The PDK used here is IHP SG13G2 with a modified .lib file: the timing, capacitance and power values were changed, while the .lef, .gds and wire RC files are unchanged. All results below are for the modified .lib, and differ from what the original PDK gives.

==> config.mk <==
export PLATFORM = ihp-sg13g2
export DESIGN_NAME = wall_scroller
export DESIGN_NICKNAME = d
export VERILOG_FILES = /design/src/rtl/wall_scroller.sv
export SDC_FILE = /design/constraint.sdc
export NUM_CORES = 1
export LEC_CHECK = 0
export ABC_AREA = 1
export BUFFER_PORTS_ARGS = -buffer_cell sg13g2_buf_4
export CORE_MARGIN = 20
export CORE_UTILIZATION = 50
export CTS_BUF_LIST = sg13g2_buf_8 sg13g2_buf_16
export DETAILED_ROUTE_END_ITERATION = 6
export LIB_FILES = /design/modified/sg13g2_stdcell_typ_1p20V_25C.lib
export PLACE_DENSITY = 0.72
export REMOVE_ABC_BUFFERS = 1
export SLEW_MARGIN = 5
export SYNTH_ARGS = -nofsm -noshare
export SYNTH_HDL_FRONTEND = slang
export SYNTH_SLANG_ARGS = --single-unit
==> constraint.sdc <==
create_clock -name clk -period 6.1 [get_ports clk]
set_clock_uncertainty 0.2 [all_clocks]
set_input_delay 1.83 -clock clk [delete_from_list [all_inputs] [get_ports clk]]
set_output_delay 1.83 -clock clk [all_outputs]
set_load 0.1 [all_outputs]
==> src/rtl/wall_scroller.sv <==
`default_nettype none
// ==== wall_scroller : per-frame erase/move/redraw of NUM_WALLS walls over a plot/plot_ready pixel stream ====
// ==== Rev 1.0 -- optional speed ramp with score under WALL_SPEEDUP_EN                                      ====
module wall_scroller #(
   parameter int         NUM_WALLS    = 2,
   parameter int         X_W          = 8,
   parameter int         Y_W          = 7,
   parameter int         SCREEN_W     = 160,
   parameter int         SCREEN_H     = 120,
   parameter int         WALL_X_START = 100,
   parameter int         WALL_SPACING = 80,
   parameter int         WALL_WIDTH   = 10,
   parameter int         GAP_H        = 40,
   parameter int         GAP_RESET    = 40,
   parameter int         SPEED        = 4,
   parameter int         PLAYER_X     = 20,
   parameter logic [2:0] WALL_COLOUR  = 3'b100,
   parameter logic [2:0] BG_COLOUR    = 3'b111
) (
   input  logic                       clk,
   input  logic                       reset,
   input  logic                       frame_tick,
   input  logic                       plot_ready,
   output logic                       plot,
   output logic [X_W-1:0]             x_out,
   output logic [Y_W-1:0]             y_out,
   output logic [2:0]                 colour_out,
   output logic                       busy,
   output logic [7:0]                 score_out,
   output logic [NUM_WALLS*X_W-1:0]   wall_x_flat,
   output logic [NUM_WALLS*Y_W-1:0]   gap_y_flat
);
   localparam int c_IW      = (NUM_WALLS > 1) ? $clog2(NUM_WALLS) : 1;
   localparam int c_CXW     = $clog2(WALL_WIDTH + 1);
   localparam int c_GAP_LIM = SCREEN_H - GAP_H;

   typedef enum logic [2:0] {
      S_IDLE  = 3'd0,
      S_ERASE = 3'd1,
      S_MOVE  = 3'd2,
      S_DRAW  = 3'd3,
      S_DONE  = 3'd4
   } state_t;

   state_t           r_state;
   logic [c_IW-1:0]  r_idx;
   logic [c_CXW-1:0] r_cx;
   logic [Y_W-1:0]   r_cy;
   logic             r_last;
   logic [X_W-1:0]   r_wx [NUM_WALLS];
   logic [Y_W-1:0]   r_gy [NUM_WALLS];
   logic [7:0]       r_score;
   logic [7:0]       r_lfsr;
   logic             r_plot;
   logic [X_W-1:0]   r_x;
   logic [Y_W-1:0]   r_y;
   logic [2:0]       r_colour;
   logic             r_busy;

   logic [X_W-1:0]   w_wx;
   logic [Y_W-1:0]   w_gy;
   logic [X_W:0]     w_px;
   logic [Y_W:0]     w_cy_ext;
   logic [Y_W:0]     w_gy_ext;
   logic             w_in_gap;
   logic             w_visible;
   logic             w_pix_last;
   logic             w_free;
   logic [X_W-1:0]   w_speed;
   logic             w_can;
   logic [X_W-1:0]   w_new_x;
   logic [X_W:0]     w_old_end;
   logic [X_W:0]     w_new_end;
   logic             w_score_hit;
   logic             w_score_inc;
   logic [7:0]       w_rnd;
   logic [7:0]       w_gap_sub;
   logic             w_fb;

   assign w_wx       = r_wx[r_idx];
   assign w_gy       = r_gy[r_idx];
   assign w_px       = {1'b0, w_wx} + (X_W+1)'(r_cx);
   assign w_cy_ext   = {1'b0, r_cy};
   assign w_gy_ext   = {1'b0, w_gy};
   assign w_in_gap   = (w_cy_ext >= w_gy_ext) && (w_cy_ext < w_gy_ext + (Y_W+1)'(GAP_H));
   assign w_visible  = (w_px < (X_W+1)'(SCREEN_W)) && !((r_state == S_DRAW) && w_in_gap);
   assign w_pix_last = (r_cx == c_CXW'(WALL_WIDTH - 1)) && (r_cy == Y_W'(SCREEN_H - 1));
   // The scan may step whenever no pixel is pending or the pending one is being accepted.
   assign w_free     = !r_plot || plot_ready;

   assign w_can       = (w_wx >= w_speed);
   assign w_new_x     = w_can ? (w_wx - w_speed) : X_W'(SCREEN_W);
   assign w_old_end   = {1'b0, w_wx} + (X_W+1)'(WALL_WIDTH);
   assign w_new_end   = {1'b0, w_new_x} + (X_W+1)'(WALL_WIDTH);
   assign w_score_hit = (w_old_end > (X_W+1)'(PLAYER_X)) && (w_new_end <= (X_W+1)'(PLAYER_X));
   assign w_score_inc = (r_state == S_MOVE) && w_score_hit && (r_score != 8'hFF);
   assign w_rnd       = {1'b0, r_lfsr[6:0]};
   assign w_gap_sub   = (w_rnd >= 8'(c_GAP_LIM)) ? (w_rnd - 8'(c_GAP_LIM)) : w_rnd;
   assign w_fb        = r_lfsr[7] ^ r_lfsr[5] ^ r_lfsr[4] ^ r_lfsr[3];

`ifdef WALL_SPEEDUP_EN
   logic [X_W-1:0] r_speed;
   logic [X_W-1:0] r_speed_nxt;

   // r_speed_nxt tracks the ramp; r_speed only picks it up at the start of a pass.
   always_ff @(posedge clk or posedge reset) begin
      if (reset) begin
         r_speed     <= X_W'(SPEED);
         r_speed_nxt <= X_W'(SPEED);
      end else begin
         if (w_score_inc && (r_score[2:0] == 3'd7) && (r_speed_nxt < X_W'(2 * SPEED)))
            r_speed_nxt <= r_speed_nxt + 1'b1;
         if ((r_state == S_IDLE) && frame_tick)
            r_speed <= r_speed_nxt;
      end
   end
   assign w_speed = r_speed;
`else
   assign w_speed = X_W'(SPEED);
`endif

   always_ff @(posedge clk or posedge reset) begin
      if (reset) begin
         r_state  <= S_IDLE;
         r_idx    <= '0;
         r_cx     <= '0;
         r_cy     <= '0;
         r_last   <= 1'b0;
         r_score  <= 8'd0;
         r_lfsr   <= 8'hA5;
         r_plot   <= 1'b0;
         r_x      <= '0;
         r_y      <= '0;
         r_colour <= 3'd0;
         r_busy   <= 1'b0;
         for (int i = 0; i < NUM_WALLS; i++) begin
            r_wx[i] <= X_W'(WALL_X_START + i * WALL_SPACING);
            r_gy[i] <= Y_W'(GAP_RESET);
         end
      end else begin
         r_lfsr <= {r_lfsr[6:0], w_fb};
         case (r_state)
            S_IDLE: begin
               if (frame_tick) begin
                  r_idx   <= '0;
                  r_cx    <= '0;
                  r_cy    <= '0;
                  r_last  <= 1'b0;
                  r_busy  <= 1'b1;
                  r_state <= S_ERASE;
               end
            end
            S_ERASE, S_DRAW: begin
               if (w_free) begin
                  if (r_last) begin
                     r_plot <= 1'b0;
                     r_cx   <= '0;
                     r_cy   <= '0;
                     r_last <= 1'b0;
                     if (r_state == S_ERASE)
                        r_state <= S_MOVE;
                     else if (r_idx == c_IW'(NUM_WALLS - 1))
                        r_state <= S_DONE;
                     else begin
                        r_idx   <= r_idx + 1'b1;
                        r_state <= S_ERASE;
                     end
                  end else begin
                     r_plot   <= w_visible;
                     r_x      <= w_px[X_W-1:0];
                     r_y      <= r_cy;
                     r_colour <= (r_state == S_DRAW) ? WALL_COLOUR : BG_COLOUR;
                     if (w_pix_last)
                        r_last <= 1'b1;
                     else if (r_cx == c_CXW'(WALL_WIDTH - 1)) begin
                        r_cx <= '0;
                        r_cy <= r_cy + 1'b1;
                     end else
                        r_cx <= r_cx + 1'b1;
                  end
               end
            end
            S_MOVE: begin
               r_wx[r_idx] <= w_new_x;
               if (!w_can)
                  r_gy[r_idx] <= Y_W'(w_gap_sub);
               if (w_score_inc)
                  r_score <= r_score + 1'b1;
               r_state <= S_DRAW;
            end
            S_DONE: begin
               r_busy  <= 1'b0;
               r_state <= S_IDLE;
            end
            default: r_state <= S_IDLE;
         endcase
      end
   end

   for (genvar g = 0; g < NUM_WALLS; g++) begin : g_flat
      assign wall_x_flat[g*X_W +: X_W] = r_wx[g];
      assign gap_y_flat[g*Y_W +: Y_W]  = r_gy[g];
   end

   assign plot       = r_plot;
   assign x_out      = r_x;
   assign y_out      = r_y;
   assign colour_out = r_colour;
   assign busy       = r_busy;
   assign score_out  = r_score;
endmodule
`default_nettype wire

==> ihp-sg13g2_excerpts/config.mk <==
# Some lines of ihp-sg13g2/config.mk
# The design's config.mk overrides what is set with ?=.
export DONT_USE_CELLS += \
sg13g2_lgcp_1 \
sg13g2_sighold \
sg13g2_slgcp_1 \
sg13g2_dfrbp_2
export CORE_MARGIN ?= 17.5
export PLACE_DENSITY ?= 0.65
export MIN_ROUTING_LAYER    ?= Metal2
export MAX_ROUTING_LAYER    ?= Metal5
==> ihp-sg13g2_excerpts/tech.lef <==
# Some lines of ihp-sg13g2/lef/sg13g2_tech.lef
LAYER Metal1
  TYPE ROUTING ;
  DIRECTION HORIZONTAL ;
  PITCH 0.42 ;
  WIDTH 0.16 ;
END Metal1
LAYER Metal2
  TYPE ROUTING ;
  DIRECTION VERTICAL ;
  PITCH 0.48 ;
  WIDTH 0.20 ;
END Metal2
LAYER Metal3
  TYPE ROUTING ;
  DIRECTION HORIZONTAL ;
  PITCH 0.42 ;
  WIDTH 0.20 ;
END Metal3
LAYER Metal4
  TYPE ROUTING ;
  DIRECTION VERTICAL ;
  PITCH 0.48 ;
  WIDTH 0.20 ;
END Metal4
LAYER Metal5
  TYPE ROUTING ;
  DIRECTION HORIZONTAL ;
  PITCH 0.42 ;
  WIDTH 0.20 ;
END Metal5
# Some lines of ihp-sg13g2/lef/sg13g2_stdcell.lef
SITE CoreSite
  CLASS CORE ;
  SIZE 0.48 BY 3.78 ;
END CoreSite
==> ihp-sg13g2_excerpts/setRC.tcl <==
# Some lines of ihp-sg13g2/setRC.tcl
# Resistance in kohm and capacitance in pF, per um of wire. Final timing uses extracted values instead.
set_layer_rc -layer Metal2 -resistance 2.53519E-03 -capacitance 1.69121E-04
set_layer_rc -layer Metal3 -resistance 1.54329E-03 -capacitance 1.82832E-04
set_layer_rc -layer Metal4 -resistance 6.31424E-04 -capacitance 1.66454E-04
set_layer_rc -layer Metal5 -resistance 6.84051E-04 -capacitance 8.57431E-05
set_wire_rc -signal -resistance 2.07259E-03 -capacitance 1.73072E-04
set_wire_rc -clock -resistance 2.48603E-03 -capacitance 1.44812E-04
==> ihp-sg13g2_excerpts/modified/cells.lib <==
/* modified .lib: these are not the original PDK's values */
/* Excerpt of the modified library that the flow read. It holds, for a selection of cell families,
   the type with the most total area after synthesis of run 1. It also covers part of the worst
   setup path after layout of run 1. Delay tables are given for some arcs of that path, cut to the
   rows and columns near its slews and loads. Where several tables fit an arc's edges, the slowest
   sets its delay; tables that set no delay on this path are left out. Further tables are examples,
   with their first few index points only. Other cells, attributes and tables are omitted. */
/* /design/modified/sg13g2_stdcell_typ_1p20V_25C.lib (modified) */
library (sg13g2_stdcell_typ_1p20V_25C) {
  delay_model : table_lookup;
  capacitive_load_unit (1,pf);
  leakage_power_unit : "1pW";
  time_unit : "1ns";
  voltage_unit : "1V";
  nom_voltage : 1.2;
  power_lut_template (POWER_7x7ds1) {
    variable_1 : input_transition_time;
    variable_2 : total_output_net_capacitance;
  }
  lu_table_template (TIMING_DELAY_7x7ds1) {
    variable_1 : input_net_transition;
    variable_2 : total_output_net_capacitance;
  }
  power_lut_template (passive_POWER_7x1ds1) {
    variable_1 : input_transition_time;
  }
  cell (sg13g2_a21oi_1) {
    area : 9.072;
    cell_leakage_power : 121.346;
    pin (Y) {
      direction : "output";
      function : "!((A1*A2)+B1)";
    }
    pin (A1) {
      direction : "input";
      capacitance : 0.00349615;
    }
    pin (A2) {
      direction : "input";
      capacitance : 0.00353741;
    }
    pin (B1) {
      direction : "input";
      capacitance : 0.00333882;
    }
  }
  cell (sg13g2_a22oi_1) {
    area : 10.8486;
    pin (Y) {
      direction : "output";
      function : "!((A1*A2)+(B1*B2))";
      timing () {
        related_pin : "A2";
        timing_sense : negative_unate;
        timing_type : combinational;
        when : "(A1 * B1)";
        cell_fall (TIMING_DELAY_7x7ds1) {
          index_1 ("0.0186, 0.0966");
          index_2 ("0.001, 0.0234, 0.039");
          values ( \
            "0.0580588, 0.172022, 0.249067", \
            "0.0942853, 0.216821, 0.294348" \
          );
        }
      }
    }
    pin (A1) {
      direction : "input";
      capacitance : 0.00360019;
    }
    pin (A2) {
      direction : "input";
      capacitance : 0.003591;
    }
    pin (B1) {
      direction : "input";
      capacitance : 0.00352393;
    }
    pin (B2) {
      direction : "input";
      capacitance : 0.00349785;
    }
  }
  cell (sg13g2_and2_1) {
    area : 9.072;
    cell_leakage_power : 166.508;
    pin (X) {
      direction : "output";
      function : "(A*B)";
      timing () {
        related_pin : "A";
        timing_sense : positive_unate;
        timing_type : combinational;
        cell_rise (TIMING_DELAY_7x7ds1) {
          index_1 ("0.0186, 0.0966, 0.174");
          index_2 ("0.001, 0.0234");
          values ( \
            "0.0603307, 0.122925", \
            "0.0896234, 0.153103", \
            "0.108846, 0.173077" \
          );
        }
      }
    }
    pin (A) {
      direction : "input";
      capacitance : 0.00284767;
    }
    pin (B) {
      direction : "input";
      capacitance : 0.00284045;
    }
  }
  cell (sg13g2_buf_1) {
    area : 7.2576;
    pin (X) {
      direction : "output";
      function : "A";
      timing () {
        related_pin : "A";
        timing_sense : positive_unate;
        timing_type : combinational;
        cell_fall (TIMING_DELAY_7x7ds1) {
          index_1 ("0.0966, 0.174");
          index_2 ("0.0234, 0.039");
          values ( \
            "0.16772, 0.20896", \
            "0.192888, 0.234256" \
          );
        }
      }
    }
    pin (A) {
      direction : "input";
      capacitance : 0.002535;
    }
  }
  cell (sg13g2_buf_4) {
    area : 14.5152;
    cell_leakage_power : 624.105;
    pin (X) {
      direction : "output";
      function : "A";
    }
    pin (A) {
      direction : "input";
      capacitance : 0.00414641;
    }
  }
  cell (sg13g2_dfrbpq_1) {
    area : 48.9888;
    cell_leakage_power : 561.568;
    pin (Q) {
      direction : "output";
      function : "IQ";
      timing () {
        related_pin : "CLK";
        timing_sense : non_unate;
        timing_type : rising_edge;
        cell_rise (TIMING_DELAY_7x7ds1) {
          index_1 ("0.0186, 0.0966, 0.174");
          index_2 ("0.001, 0.0234, 0.039");
          values ( \
            "0.221963, 0.31461, 0.376118", \
            "0.275314, 0.368777, 0.43045", \
            "0.311764, 0.405055, 0.466713" \
          );
        }
      }
    }
    pin (CLK) {
      direction : "input";
      capacitance : 0.0034898;
      internal_power () {
        rise_power (passive_POWER_7x1ds1) {
          index_1 ("0.0186, 0.0966, 0.174");
          values ( \
            "0.00905838, 0.00874161, 0.00876326" \
          );
        }
      }
    }
    pin (D) {
      direction : "input";
      capacitance : 0.00178872;
    }
    pin (RESET_B) {
      direction : "input";
      capacitance : 0.00640919;
    }
    ff (IQ,IQN) {
      clear : "RESET_B'";
      clocked_on : "CLK";
      next_state : "D";
    }
  }
  cell (sg13g2_inv_1) {
    area : 5.4432;
    cell_leakage_power : 121.596;
    pin (Y) {
      direction : "output";
      function : "!(A)";
      timing () {
        related_pin : "A";
        timing_sense : negative_unate;
        timing_type : combinational;
        cell_fall (TIMING_DELAY_7x7ds1) {
          index_1 ("0.0186, 0.0966");
          index_2 ("0.001, 0.0234");
          values ( \
            "0.0288315, 0.104615", \
            "0.0575421, 0.170882" \
          );
        }
      }
    }
    pin (A) {
      direction : "input";
      capacitance : 0.00298215;
    }
  }
  cell (sg13g2_mux2_1) {
    area : 18.144;
    cell_leakage_power : 322.704;
    pin (X) {
      direction : "output";
      function : "(!S*A0)+(S*A1)";
      timing () {
        related_pin : "A0";
        timing_sense : positive_unate;
        timing_type : combinational;
        cell_rise (TIMING_DELAY_7x7ds1) {
          index_1 ("0.0186, 0.0966");
          index_2 ("0.001, 0.0234");
          values ( \
            "0.104979, 0.198819", \
            "0.152169, 0.246451" \
          );
        }
      }
    }
    pin (A0) {
      direction : "input";
      capacitance : 0.0030308;
    }
    pin (A1) {
      direction : "input";
      capacitance : 0.00314422;
    }
    pin (S) {
      direction : "input";
      capacitance : 0.00550484;
    }
  }
  cell (sg13g2_nand2_1) {
    area : 7.2576;
    cell_leakage_power : 144.617;
    pin (Y) {
      direction : "output";
      function : "!(A*B)";
      timing () {
        related_pin : "A";
        timing_sense : negative_unate;
        timing_type : combinational;
        cell_rise (TIMING_DELAY_7x7ds1) {
          index_1 ("0.0186, 0.0966");
          index_2 ("0.001, 0.0234");
          values ( \
            "0.0322596, 0.123342", \
            "0.062062, 0.183908" \
          );
        }
      }
    }
    pin (A) {
      direction : "input";
      capacitance : 0.00360741;
    }
    pin (B) {
      direction : "input";
      capacitance : 0.00372265;
    }
  }
  cell (sg13g2_nor2_1) {
    area : 7.2576;
    cell_leakage_power : 160.872;
    pin (Y) {
      direction : "output";
      function : "!(A+B)";
      timing () {
        related_pin : "B";
        timing_sense : negative_unate;
        timing_type : combinational;
        cell_rise (TIMING_DELAY_7x7ds1) {
          index_1 ("0.0186, 0.0966");
          index_2 ("0.001, 0.0234");
          values ( \
            "0.0418236, 0.198103", \
            "0.0688156, 0.239762" \
          );
        }
      }
      internal_power () {
        related_pin : "B";
        rise_power (POWER_7x7ds1) {
          index_1 ("0.0186, 0.0966");
          index_2 ("0.001, 0.0234");
          values ( \
            "0.00184645, 0.0021918", \
            "0.00177749, 0.00198243" \
          );
        }
      }
    }
    pin (A) {
      direction : "input";
      capacitance : 0.00279743;
    }
    pin (B) {
      direction : "input";
      capacitance : 0.00268554;
    }
  }
  cell (sg13g2_nor2_2) {
    area : 10.8864;
    pin (Y) {
      direction : "output";
      function : "!(A+B)";
      timing () {
        related_pin : "A";
        timing_sense : negative_unate;
        timing_type : combinational;
        cell_rise (TIMING_DELAY_7x7ds1) {
          index_1 ("0.0966, 0.174");
          index_2 ("0.0234, 0.039, 0.0648");
          values ( \
            "0.16154, 0.216, 0.304623", \
            "0.189661, 0.247299, 0.337685" \
          );
        }
      }
    }
    pin (A) {
      direction : "input";
      capacitance : 0.00533905;
    }
    pin (B) {
      direction : "input";
      capacitance : 0.00515597;
    }
  }
  cell (sg13g2_nor3_1) {
    area : 9.072;
    pin (Y) {
      direction : "output";
      function : "!(A+B+C)";
      timing () {
        related_pin : "C";
        timing_sense : negative_unate;
        timing_type : combinational;
        cell_rise (TIMING_DELAY_7x7ds1) {
          index_1 ("0.0966, 0.174");
          index_2 ("0.001, 0.0234");
          values ( \
            "0.094315, 0.336678", \
            "0.113749, 0.372463" \
          );
        }
      }
    }
    pin (A) {
      direction : "input";
      capacitance : 0.0027701;
    }
    pin (B) {
      direction : "input";
      capacitance : 0.00278048;
    }
    pin (C) {
      direction : "input";
      capacitance : 0.00266686;
    }
  }
  cell (sg13g2_o21ai_1) {
    area : 9.072;
    cell_leakage_power : 200.091;
    pin (Y) {
      direction : "output";
      function : "!((A1+A2)*B1)";
      timing () {
        related_pin : "A1";
        timing_sense : negative_unate;
        timing_type : combinational;
        cell_rise (TIMING_DELAY_7x7ds1) {
          index_1 ("0.0186, 0.0966, 0.174");
          index_2 ("0.001, 0.0234");
          values ( \
            "0.0675099, 0.225863", \
            "0.0963018, 0.258592", \
            "0.115023, 0.286603" \
          );
        }
      }
      internal_power () {
        related_pin : "B1";
        rise_power (POWER_7x7ds1) {
          index_1 ("0.0186, 0.0966, 0.174");
          index_2 ("0.001, 0.0234, 0.039");
          values ( \
            "0.0024166, 0.00314943, 0.00313855", \
            "0.00219775, 0.00281263, 0.00286824", \
            "0.00240933, 0.00260621, 0.00280078" \
          );
        }
      }
    }
    pin (A1) {
      direction : "input";
      capacitance : 0.00310183;
    }
    pin (A2) {
      direction : "input";
      capacitance : 0.00307335;
    }
    pin (B1) {
      direction : "input";
      capacitance : 0.00295286;
    }
  }
  cell (sg13g2_or2_1) {
    area : 9.072;
    cell_leakage_power : 105.703;
    pin (X) {
      direction : "output";
      function : "(A+B)";
      timing () {
        related_pin : "A";
        timing_sense : positive_unate;
        timing_type : combinational;
        cell_rise (TIMING_DELAY_7x7ds1) {
          index_1 ("0.0186, 0.0966, 0.174");
          index_2 ("0.001, 0.0234");
          values ( \
            "0.0704584, 0.152926", \
            "0.116913, 0.200035", \
            "0.146871, 0.23108" \
          );
        }
      }
    }
    pin (A) {
      direction : "input";
      capacitance : 0.00283906;
    }
    pin (B) {
      direction : "input";
      capacitance : 0.00264169;
    }
  }
  cell (sg13g2_xnor2_1) {
    area : 14.5152;
    cell_leakage_power : 233.72;
    pin (Y) {
      direction : "output";
      function : "!(A^B)";
      timing () {
        related_pin : "A";
        timing_sense : non_unate;
        timing_type : combinational;
        cell_rise (TIMING_DELAY_7x7ds1) {
          index_1 ("0.0186, 0.0966");
          index_2 ("0.001, 0.0234");
          values ( \
            "0.0652753, 0.223698", \
            "0.0983254, 0.2623" \
          );
        }
      }
    }
    pin (A) {
      direction : "input";
      capacitance : 0.00579044;
    }
    pin (B) {
      direction : "input";
      capacitance : 0.00524096;
    }
  }
}
(results with the modified .lib)
==> Word-level counts from Yosys, hierarchy flattened <==
Cells that the tools add are included.
{ "totals": {"reg_bits": 82, "in_bits": 4, "out_inout_bits": 58} }
{ "classes": {"n_addsub": 10, "order_cmp": 9, "n_eq_ne": 13, "mux": 46, "bitwise_logic": 6, "reduce_logical": 25} }
{ "ops": {"columns": ["cell", "n"], "rows": [
  ["$mux W7", 10],
  ["$mux W8", 5],
  ["$mux W4", 5],
  ["$add A8 B4 Y9 const B", 2],
  ["$bwmux W16", 1],
  ["$mux W3", 5],
  ["$bwmux W14", 1],
  ["$pmux W7 S2", 1],
  ["$mux W1", 10],
  ["$reduce_and A5 Y1", 2],
  ["$add A8 B4 Y9", 1],
  ["$gt A9 B5 Y1 const B", 1],
  ["$le A9 B5 Y1 const B", 1],
  ["$lt A9 B8 Y1 const B", 1],
  ["$pmux W3 S3", 1],
  ["$reduce_and A3 Y1", 3],
  ["$add A7 B6 Y8 const B", 1],
  ["$add A8 B1 Y8 const B", 1],
  ["$demux W8 S1", 1],
  ["$ge A8 B3 Y1 const B", 1],
  ["$logic_and A1 B1 Y1", 8],
  ["$lt A7 B8 Y1", 1],
  ["$ne A2 B2 Y1 const B", 4],
  ["$ne A8 B8 Y1 const B", 1],
  ["29 further kinds", 41]
]} }

==> Depth between registers and ports, before layout <==
Gate-level depths: netlist of run 1.
{ "depth": {"depth_word": 12, "depth_mapped": 15, "ltp_nobuf": 14} }

==> Least setup slack after synthesis of run 1 <==
No wires, ideal clock.
{ "synth_path": {"kind": "input port to flip-flop", "startpoint": "input plot_ready", "endpoint": "register r_cy[1]", "setup_time_ps": 173, "t_arrival_ps": 2863, "setup_slack_ps": 2864, "stages": 10, "n_path_buf": 1, "cell_sequence": "inv_1 > nand2_1 > a22oi_1 > nor2_2 > inv_4 > nor2_1 > inv_2 > buf_2 > o21ai_1 > nor2_1"} }
{ "synth_between": {"elab_chain_cells": 3} }
{ "synth_lines": {"columns": ["element", "line_no", "text"], "rows": [
  ["from (decl)", "23", "input logic plot_ready,"],
  ["$logic_or A1 B1 Y1", "89", "assign w_free = !r_plot || plot_ready;"],
  ["$ne A2 B2 Y1 (no line)", null, null],
  ["$reduce_and A5 Y1 (no line)", null, null],
  ["to (signal assigned)", "177", "r_cy <= r_cy + 1'b1;"],
  ["to (decl)", "48", "logic [Y_W-1:0] r_cy;"]
]} }
Every way passes these cells.
A chain may end at the register's enable or synchronous reset.

==> Worst setup path after layout of run 1 <==
{ "layout_path": {"startpoint": "input plot_ready", "endpoint": "register r_cy[3]"} }
Same word-level chain as after synthesis.

==> Cells and area after synthesis of run 1, for the excerpt's cell types <==
{ "synth_cell_usage": {"columns": ["cell_type", "n", "total_area_um2"], "rows": [
  ["dfrbpq_1", 81, 3968.1],
  ["o21ai_1", 78, 707.6],
  ["nor2_1", 81, 587.9],
  ["nand2_1", 66, 479.0],
  ["inv_1", 64, 348.4],
  ["a21oi_1", 36, 326.6],
  ["xnor2_1", 15, 217.7],
  ["nor2_2", 15, 163.3],
  ["nor3_1", 16, 145.2],
  ["and2_1", 9, 81.6],
  ["buf_4", 4, 58.1],
  ["mux2_1", 3, 54.4],
  ["buf_1", 6, 43.5],
  ["a22oi_1", 2, 21.7],
  ["or2_1", 1, 9.1],
  ["other types (14)", 41, 462.7],
  ["total", 518, 7674.8]
]} }

==> Worst setup path after layout of run 1, arc by arc <==
Loads are pin plus wire capacitance. Wire resistance can move a delay away from a plain table lookup.
{ "layout_path_start": {"kind": "input port to flip-flop", "port_arrival_ns": 1.8300} }
{ "layout_path_arcs": {"columns": ["cell_type", "arc", "edge_in_out", "wire_delay_in_ns", "input_slew_ns", "fanout", "load_cap_pF", "arc_delay_ns"], "rows": [
  ["buf_4", "A to X", "rise to rise", 0.0000, 0.0001, 1, 0.0035, 0.0743],
  ["inv_1", "A to Y", "rise to fall", 0.0000, 0.0244, 2, 0.0081, 0.0558],
  ["nand2_1", "A to Y", "fall to rise", 0.0000, 0.0451, 2, 0.0102, 0.0842],
  ["a22oi_1", "A2 to Y", "rise to fall", 0.0001, 0.0864, 2, 0.0120, 0.1490],
  ["nor2_2", "A to Y", "fall to rise", 0.0001, 0.1318, 6, 0.0339, 0.2117],
  ["inv_4", "A to Y", "rise to fall", 0.0004, 0.1869, 4, 0.0133, 0.0813],
  ["nor2_1", "B to Y", "fall to rise", 0.0001, 0.0586, 3, 0.0140, 0.1503],
  ["inv_2", "A to Y", "rise to fall", 0.0001, 0.1569, 7, 0.0289, 0.1500],
  ["buf_1", "A to X", "fall to fall", 0.0002, 0.1154, 7, 0.0326, 0.1980],
  ["nor3_1", "C to Y", "fall to rise", 0.0004, 0.1262, 2, 0.0082, 0.1821],
  ["nor2_1", "B to Y", "rise to fall", 0.0001, 0.1747, 1, 0.0033, 0.0765],
  ["nor2_1", "B to Y", "fall to rise", 0.0000, 0.0620, 1, 0.0050, 0.0858]
]} }
{ "layout_capture": {"t_arrival_ns": 3.3308, "required_time_ns": 6.0866, "setup_slack_ns": 2.7558} }

(results with the modified .lib)
==> qor.yml, run 1 <==
final_layout:
  final_cell_count_no_fill: 620
  nets: 611
  antennaDiodeCount: 0
  utilization_pct: 62.9
  fill_cells: 763
  final_cell_area_sq_mm: 0.00938
  multiInputGateArea_sq_mm: 0.00308
  regArea_sq_mm: 0.00397
  drive_above_1_share_pct: 17.3
  syn_to_final_growth_pct: 22.2
global_route:
  globalRouteTotalUtil_pct: 7.27
  grt_pass1_wl_um: 22300
  grt_pass1_vias: 3600
  antenna_found_initial: 0
  overflow: 0
  grt_max_degree: 17
critical_path:
  cp.arrival_ns: 3.33
  worstSetupPathType: "input pin to flop"
  crit_chain: "buf_4 > inv_1 > nand2_1 > a22oi_1 > nor2_2 > inv_4 > nor2_1 > inv_2 > buf_1 > nor3_1 > nor2_1 > nor2_1"
  slowest_delay_ns: 0.21
  slowest_stage: "nor2_2"
  cpMostUsedCell: "nor2_1"
  required_ns: 6.09
  start_kind: "input pin"
  critPathMaxFanout: 7
  end_kind: "flop"
clock_network:
  cts_buffers: 17
  cts_sinks: 81
  clkTransAtPathRegs_ns: 0.04
  tritoncts: "built"
  cts-root-buf: "buf_8"
  ctsHoldBuffers: 0
  cts_max_level: 4
  cts_buffer_depth: 2
  cts_setup_buffers: 0
  insertion_delay_ns: 0.37
  ctsResizeCount: 0
synthesis:
  ys_seq_elements: 81
  ys_types: 29
  synth.avg_cell_area_sq_um: 14.8
  synth_area_sq_mm: 0.00767
  syn-instance-count: 518
  synth_common_cells: "dfrbpq_1 (81), nor2_1 (81), o21ai_1 (78)"
  yosysTopAreaCell: "dfrbpq_1"
  yosys_most_used_dff: "dfrbpq_1"
  ys_seq_area_share_pct: 51.7
  synth_top_area_share_pct: 51.7
  yosys-top-cells-area: "dfrbpq_1 (52%), o21ai_1 (9.2%), nor2_1 (7.7%)"
  synth-warning-count: 1
outcome:
  violations: "fanout limit"
  outcome: "finished with violations"
timing:
  slew_headroom_pct: 83.8
  max_freq_ghz: 0.299
  fin_crit_sh_pct: 54.8
  drv_fanout: 1
  layout_min_cycle_time_ns: 3.34
  hold-worst-slack_ns: 0.180
  final-max-slew-violation-count: 0
  fin_tns_setup_ns: 0
  setup_violations: 0
  finalWorstSetupSlack_ns: 2.76
  hold_viol_final: 0
  tightest_slew_ns: 0.406
  rsz0062_at_grt: "false"
placed_design:
  hpwl_um: 11000
  dpl_worst_slack_ns: 2.43
  dp_cells: 588
  gp_congestion: 0.490
  io_buffers: 61
  dpl_cell_area_sq_mm: 0.00855
power_and_ir_drop:
  swShare_pct: 40.3
  clockPowerShare_pct: 26.0
  powerDensity_mw_per_mm2: 305
  vdd_ir_drop_max_uv: 8070
  p_seq_share_pct: 29.8
  internal-power_mw: 1.71
  p_leak_nw: 492
  pwr-share-comb_pct: 44.2
  power_mw: 2.86
  p_sw_mw: 1.15
route:
  drtAntennaViolNets: 0
  avgRoutedWirePerCell_um: 22.3
  vias_per_cell: 5.75
  drt-total-wl_um: 13800
  dr.pass1.iters: 4
  first_iter_violations: 158
  dr_total_vias: 3563
  drc: 0
floorplan:
  die_h_um: 164
  tap_cells: 0
  pin_count: 62
  num_rows: 32
  fp.dieW_um: 164
  die-area_sq_mm: 0.0269
  fp.coreArea_sq_mm: 0.0149
  start_util_pct: 51.4
worst_hold_path:
  hold_path_class: "flop to flop"
job:
  maxCapViolCount: 0
## worst max-delay path: cells and delay by family
family	cells	cell delay [ns]
simple gates	6	0.79
buf+inv	5	0.56
compound gates	1	0.15
## registers in the layout, summed over array words and instances (netlist names), 4 cells and up
signal / flops
y_out: 7
score_out: 8
r_cy: 7
wall_x_flat: 16
x_out: 8
r_lfsr: 8
r_cx: 4
gap_y_flat: 14
## layout by cell type (no fill, tap or decap), drive strengths merged
cell type	count
xor2	4
a22oi	2
o21ai	78
nor2	96
nor4	2
nand3	5
nand2b	4
buf	103
nor3	16
and2	9
xnor2	15
nor2b	4
inv	88
nand2	69
dfrbpq	81
a21o	1
and3	1
a21oi	38
or2	1
mux2	3
## power groups by stage
stage / Clock [mW] / Combinational [mW] / Sequential [mW]
finish: 0.743 / 1.26 / 0.852
global route: 0.773 / 1.36 / 0.869
CTS: 0.752 / 1.27 / 0.855
detailed placement: 0 / 1.26 / 0.860
global placement: 0 / 1.25 / 0.859
floorplan: 0 / 0.573 / 1.19
## metal layers
metal	track usage (%)	up-vias	wire length, um
Metal1	-	1914	-
Metal2	18.6	1612	7510
Metal3	11.3	37	6010
Metal4	0.0171	0	294
Metal5	0	-	0
## cell families after synthesis
group | share of synthesized area [%]
simple gates | 21.5
compound gates | 14.3
buf+inv | 8.18
flops | 51.7
xor+xnor | 3.59
mux | 0.709
## path summary, 6_finish.rpt
| kind | startpoint | slack, ns | cells after the start | end |
|---|---|---|---|---|
| setup / recovery | plot_ready | 2.76 | 12 | r_cy[3] |
| max in group asynchronous | reset | 3.15 | 4 | wall_x_flat[9] |
| hold / removal | r_lfsr[3] | 0.18 | 0 | r_lfsr[4] |
| min in group asynchronous | reset | 1.79 | 2 | r_lfsr[1] |
| hold reg to reg | r_lfsr[3] | 0.18 | 0 | r_lfsr[4] |
| setup reg to reg | r_idx | 2.85 | 14 | score_out[7] |
## final cells by class
type | count | area share [%]
clock buffers | 17 | 7.99
clock inverters | 15 | 0.870
inverters | 73 | 4.64
multi-input cells | 348 | 32.8
flip-flops and latches | 81 | 42.3
repair buffers | 86 | 11.4
No activity file was read; power rests on OpenSTA's default activity.
==> run 2, diff against run 1 <==
ABC_AREA = 0   (was 1)
PLACE_DENSITY = 0.75   (was 0.72)
clock period = 3 ns   (was 6.1 ns; I/O delays follow)
(results with the modified .lib)
==> qor.yml, run 2 <==
floorplan:
  fp.dieW_um: 166  # +1.3%
  pin_count: 62  # unchanged
  fp.coreArea_sq_mm: 0.0152  # +1.9%
  die_h_um: 166  # +1.3%
  tap_cells: 0  # unchanged
  start_util_pct: 52.2  # +0.74 points
  die-area_sq_mm: 0.0276  # +2.6%
  num_rows: 32  # unchanged
route:
  drtAntennaViolNets: 0  # unchanged
  avgRoutedWirePerCell_um: 25.7  # +15%
  vias_per_cell: 6.25  # +8.7%
  dr_total_vias: 3681  # +3.3%
  dr.pass1.iters: 4  # unchanged
  drt-total-wl_um: 15100  # +9.6%
  drc: 0  # unchanged
  first_iter_violations: 156  # -1.3%
placed_design:
  hpwl_um: 11700  # +6.3%
  io_buffers: 61  # unchanged
  gp_congestion: 0.513  # +4.6%
  dpl_worst_slack_ns: 0.287  # -2.14 ns
worst_hold_path:
  hold_path_class: "flop to flop"
  hp-start: "r_lfsr[1]"
critical_path:
  rr_startpoint: "r_idx"
  cp-startpoint: "r_idx"
  required_ns: 3.00  # -3.09 ns
  slowest_delay_ns: 0.40  # +0.19 ns
  cp.arrival_ns: 2.70  # -0.63 ns
  cp_num_buf_inv: 3  # -2
  critPathMaxFanout: 8  # +1
  end_kind: "flop"
  cp_top_family: "simple AND/OR/NAND/NOR gates"
  start_kind: "flop"
  cpMostUsedCell: "buf_1"
  worstSetupPathType: "flop to flop"
  crit_chain: "buf_1 > mux2_2 > nor2b_2 > nand2b_2 > nor2_2 > nand2_2 > buf_1 > buf_1 > nand2_1 > o21ai_1"
  slowest_stage: "dfrbpq_1"
final_layout:
  final_common_cell: "dfrbpq_1"
  antennaDiodeCount: 0  # unchanged
  syn_to_final_growth_pct: 21.2
  drive_above_1_share_pct: 16.3  # -0.96 points
  nets: 580  # -5.1%
  final_cell_mix: "dfrbpq_1 (81), o21ai_1 (65), buf_4 (61)"
  fill_cells: 757  # -0.79%
  largest_reg_flops: 16  # unchanged
  utilization_pct: 63.3  # +0.39 points
clock_network:
  cts_setup_buffers: 0  # unchanged
  insertion_delay_ns: 0.38  # about the same
  cts_sinks: 81  # unchanged
  clkTransAtPathRegs_ns: 0.04  # about the same
  cts_buffer_depth: 2  # unchanged
  cts_buffers: 17  # unchanged
  cts_max_level: 4  # unchanged
  ctsResizeCount: 0  # unchanged
  tritoncts: "built"
  ctsHoldBuffers: 0  # unchanged
  cts-root-buf: "buf_8"
synthesis:
  yosys-top-cells-area: "dfrbpq_1 (50%), o21ai_1 (7.4%), nand2_1 (5.0%)"
  synth_compound_area_share_pct: 12.8  # -1.5 points
  synth.avg_cell_area_sq_um: 16.4  # +11%
  syn-instance-count: 484  # -6.6%
  yosysMostFrequentCell: "dfrbpq_1"
  synth_comb_area_leader: "simple AND/OR/NAND/NOR gates"
  synthMuxAreaShare_pct: 5.28  # +4.6 points
  ys_types: 38  # +31%
  synth_top_area_share_pct: 50.0  # -1.7 points
  synth-warning-count: 1  # unchanged
  yosys.area_share.xor_xnor_pct: 4.76  # +1.2 points
  yosys_most_used_dff: "dfrbpq_1"
  ys_seq_elements: 81  # unchanged
  yosysTopAreaCell: "dfrbpq_1"
  synth_common_cells: "dfrbpq_1 (81), o21ai_1 (65), nand2_1 (55)"
  synth_area_sq_mm: 0.00794  # +3.4%
  synth-simple-area-share_pct: 20.6  # -0.96 points
  ys_seq_area_share_pct: 50.0  # -1.7 points
power_and_ir_drop:
  p_leak_nw: 498  # +1.2%
  pwr-share-comb_pct: 37.1  # -7.1 points
  clockPowerShare_pct: 30.9  # +4.9 points
  internal-power_mw: 3.16  # +85%
  swShare_pct: 35.7  # -4.6 points
  p_sw_mw: 1.76  # +52%
  powerDensity_mw_per_mm2: 511  # +68%
  p_seq_share_pct: 32.0  # +2.2 points
  vdd_ir_drop_max_uv: 9800  # +21%
timing:
  setup_violations: 0  # unchanged
  max_freq_ghz: 0.371
  rsz0062_at_grt: "false"
  drv_fanout: 1  # unchanged
  final-max-slew-violation-count: 0  # unchanged
  hold-worst-slack_ns: 0.179  # -0.00109 ns
  slew_headroom_pct: 80.5  # -3.3 points
  finalWorstSetupSlack_ns: 0.304  # -2.45 ns
  fin_tns_setup_ns: 0  # unchanged
  fin_crit_sh_pct: 89.9
  hold_viol_final: 0  # unchanged
  tightest_slew_ns: 0.489  # +0.0826 ns
  layout_min_cycle_time_ns: 2.70
job:
  maxCapViolCount: 0  # unchanged
global_route:
  antenna_found_initial: 0  # unchanged
  globalRouteTotalUtil_pct: 7.57  # +0.30 points
  overflow: 0  # unchanged
  grt_max_degree: 17  # unchanged
  grt_pass1_vias: 3767  # +4.6%
  grt_pass1_wl_um: 24200  # +9.0%
outcome:
  violations: "fanout limit"
  outcome: "finished with violations"
run 2: changes by cell type after synthesis, moves of 13 or more:
| cell | delta |
|---|---|
| a21oi_1 | -22 |
| inv_1 | -24 |
| mux2_1 | +19 |
| nor2_1 | -50 |
| nor2_2 | -13 |
| o21ai_1 | -13 |
run 2: worst paths after layout:
| kind | endpoint | slack (ns) | depth (start not counted) |
|---|---|---|---|
| min in group asynchronous | wall_x_flat[9] | 0.97 | 3 |
| min reg2reg | r_lfsr[2] | 0.18 | 1 |
| max in group asynchronous | busy | 1.12 | 4 |
| min | r_lfsr[2] | 0.18 | 1 |
| max reg2reg | gap_y_flat[2] | 0.30 | 10 |
| max | gap_y_flat[2] | 0.30 | 10 |
run 2: power by group through the flow:
stage                     Clock (mW)  Combinational [mW]  Sequential, mW
final                           1.52                1.83            1.57
after floorplan                    0               0.923            1.97
after global routing            1.57                1.95            1.60
after detailed placement           0                1.81            1.59
after CTS                       1.54                1.83            1.57
after global placement             0                1.78            1.58
run 2: cell families after synthesis:
logic type	Yosys count
XOR/XNOR	26
flip-flops	81
AO/OA/AOI/OAI	103
buffers and inverters	64
AND/OR/NAND/NOR	187
multiplexers	23
run 2: layout make-up:
type	instances	area [sq um]	area share [%]
Clock buffer	17	749	7.79
Timing Repair Buffer	96	1140	11.9
Clock inverter	15	81.6	0.849
Inverter	41	236	2.45
Sequential cell	81	3970	41.2
Multi-Input combinational cell	339	3440	35.8
run 2: stage by stage:
step / instances / cell area [sq um] / power (mW)
2_1_floorplan: 461 / 7650 / 2.89
3_3_place_gp: 557 / 8790 / 3.36
3_5_place_dp: 557 / 8790 / 3.40
4_1_cts: 589 / 9620 / 4.94
5_1_grt: 589 / 9620 / 5.12
6_report: 589 / 9620 / 4.92
run 2: routing by layer:
layer,vias to the layer above,wire (um),GRT usage (%)
Metal1,1890,-,-
Metal2,1697,8050,19.2
Metal3,92,6620,11.8
Metal4,2,453,0.162
Metal5,-,10,0
==> run 3, diff against run 2 <==
CORE_MARGIN = not set   (was 20)
CTS_BUF_LIST = not set   (was sg13g2_buf_8 sg13g2_buf_16)
PLACE_DENSITY = 0.79   (was 0.75)
(results with the modified .lib)
==> qor.yml, run 3 (synthesis results as in run 2) <==
outcome:
  outcome: "finished with violations"
  violations: "fanout limit"
worst_hold_path:
  holdPathStages: 1  # unchanged
  hp-start: "r_lfsr[2]"
  hold-path-endpoint: "r_lfsr[3]"
  hold_path_class: "flop to flop"
job:
  maxCapViolCount: 0  # unchanged
timing:
  drv_fanout: 1  # unchanged
  hold_viol_final: 0  # unchanged
  tightest_slew_ns: 0.457  # -0.0319 ns
  rsz0062_at_grt: "false"
  setup_violations: 0  # unchanged
  max_freq_ghz: 0.378  # +1.8%
  layout_min_cycle_time_ns: 2.65  # -0.0475 ns
  final-max-slew-violation-count: 0  # unchanged
  fin_crit_sh_pct: 88.3  # -1.6 points
  slew_headroom_pct: 81.8  # +1.3 points
global_route:
  metal2_usage_pct: 19.9  # +0.70 points
  grt_max_degree: 17  # unchanged
  use_metal3_pct: 11.8  # +0.055 points
  grt_pass1_wl_um: 23300  # -3.9%
  grt.metal4_usage_pct: 0.192  # +0.030 points
  antenna_found_initial: 0  # unchanged
  top_usage_layer: "Metal2"
  overflow: 0  # unchanged
  grt_pass1_vias: 3703  # -1.7%
  globalRouteTotalUtil_pct: 7.74  # +0.18 points
final_layout:
  final_cell_mix: "dfrbpq_1 (81), buf_4 (77), o21ai_1 (65)"
  nets: 576  # -0.69%
  syn_to_final_growth_pct: 18.3
  drive_above_1_share_pct: 19.3  # +3.0 points
  largest_reg_flops: 16  # unchanged
  fill_cells: 783  # +3.4%
  final_cell_count_no_fill: 585  # -0.68%
  antennaDiodeCount: 0  # unchanged
  final_common_cell: "dfrbpq_1"
floorplan:
  num_rows: 32  # unchanged
  die_h_um: 161  # -3.0%
  fp.dieW_um: 161  # -3.0%
  start_util_pct: 52.4  # +0.20 points
  tap_cells: 0  # unchanged
  fp.coreArea_sq_mm: 0.0152  # -0.38%
  die-area_sq_mm: 0.0259  # -5.9%
  pin_count: 62  # unchanged
critical_path:
  r2r-end: "score_out[1]"
  worstRegToRegCells: 10  # unchanged
  critPathMaxFanout: 8  # unchanged
  worstSetupPathType: "flop to flop"
  slowest_delay_ns: 0.38  # -0.02 ns
  slowest_stage: "mux2_1"
  cp.arrival_ns: 2.68  # -0.02 ns
  start_kind: "flop"
  crit_chain: "buf_8 > buf_1 > buf_1 > nand2_1 > a221oi_1 > o21ai_1 > a22oi_1 > mux2_1 > nor3_1 > xor2_1"
  rr_startpoint: "r_idx"
  rrSetupSlack_ns: 0.35  # +0.05 ns
  end_kind: "flop"
  cpMostUsedCell: "buf_1"
  required_ns: 3.03  # +0.03 ns
placed_design:
  io_buffers: 61  # unchanged
  dp_cells: 553  # -0.72%
  hpwl_um: 11000  # -5.5%
  gp_congestion: 0.505  # -1.5%
power_and_ir_drop:
  pwr-share-comb_pct: 40.3  # +3.2 points
  swShare_pct: 36.9  # +1.2 points
  powerDensity_mw_per_mm2: 481  # -5.9%
  p_sw_mw: 1.67  # -5.0%
  vdd_ir_drop_max_uv: 12100  # +23%
  p_seq_share_pct: 34.5  # +2.5 points
  p_leak_nw: 494  # -0.78%
  internal-power_mw: 2.85  # -9.9%
  clockPowerShare_pct: 25.2  # -5.7 points
  power_mw: 4.52  # -8.1%
route:
  dr_total_vias: 3595  # -2.3%
  dr.pass1.iters: 4  # unchanged
  drtAntennaViolNets: 0  # unchanged
  vias_per_cell: 6.15  # -1.7%
  drt-total-wl_um: 14200  # -6.3%
  drc: 0  # unchanged
  first_iter_violations: 238  # +53%
  avgRoutedWirePerCell_um: 24.2  # -5.7%
clock_network:
  cts_setup_buffers: 0  # unchanged
  cts_buffer_depth: 2  # unchanged
  ctsHoldBuffers: 0  # unchanged
  tritoncts: "built"
  cts_buffers: 17  # unchanged
  cts-root-buf: "buf_4"
  cts_max_level: 4  # unchanged
  insertion_delay_ns: 0.42  # +0.04 ns
  clkTransAtPathRegs_ns: 0.05  # about the same
  cts_sinks: 81  # unchanged
  ctsResizeCount: 0  # unchanged
run 3: cell count changes in the layout (fill, tap and decap cells not counted):
cell    previous run  this run
buf_2              3         4
inv_1             55        40
buf_16            16         0
buf_8              1        17
buf_4             61        77
buf_1             32        26
run 3: critical path: cells and delay by family (launching register included):
kind                      cells  cell delay (ns)
buffers and inverters         3             0.57
AOI/OAI and AO/OA             3             0.44
muxes                         1             0.38
DFF                           1             0.37
and+or+nand+nor               2             0.32
xor gates and xnor gates      1             0.18
run 3: power by group through the flow:
stage | combinational [mW] | sequential, mW | clock (mW)
2_1_floorplan | 0.923 | 1.97 | 0
5_1_grt | 1.95 | 1.59 | 1.20
3_5_place_dp | 1.82 | 1.58 | 0
3_3_place_gp | 1.79 | 1.57 | 0
4_1_cts | 1.82 | 1.56 | 1.15
6_report | 1.82 | 1.56 | 1.14
run 3: metal layers:
layer   part of all wire (%)  wire length [um]
Metal2                    53              7520
Metal3                    44              6200
Metal4                   3.3               462
Metal5                     0                 0
run 3: how the worst max path moves through the flow:
stage | from | end | slack, ns | depth (start not counted)
after floorplan | reset | busy | -1.10 | 1
after global placement | plot_ready | r_cy[6] | 0.33 | 8
after detailed placement | plot_ready | r_cy[6] | 0.30 | 8
after CTS | r_idx | score_out[1] | 0.35 | 10
after global routing | r_idx | score_out[1] | 0.12 | 10
final | r_idx | score_out[1] | 0.35 | 10
run 3: area by class of cell:
type	count	area, sq um	share of cell area (%)
Clock buffer	32	610	6.49
Inverter	41	236	2.51
Multi-Input combinational cell	339	3440	36.7
Sequential cell	81	3970	42.3
Timing Repair Buffer	92	1130	12.1
run 3: metrics by stage:
stage	util, %	hold slack [ns]	cell area (sq um)	TNS [ns]	worst slack (ns)
after floorplan	-	0.128	7650	-89.34	-1.10
after global placement	57.9	0.172	8780	0	0.327
after detailed placement	57.9	0.172	8780	0	0.302
after CTS	62.0	0.188	9390	0	0.354
after global routing	62.0	0.210	9390	0	0.118
final	62.0	0.190	9390	0	0.351
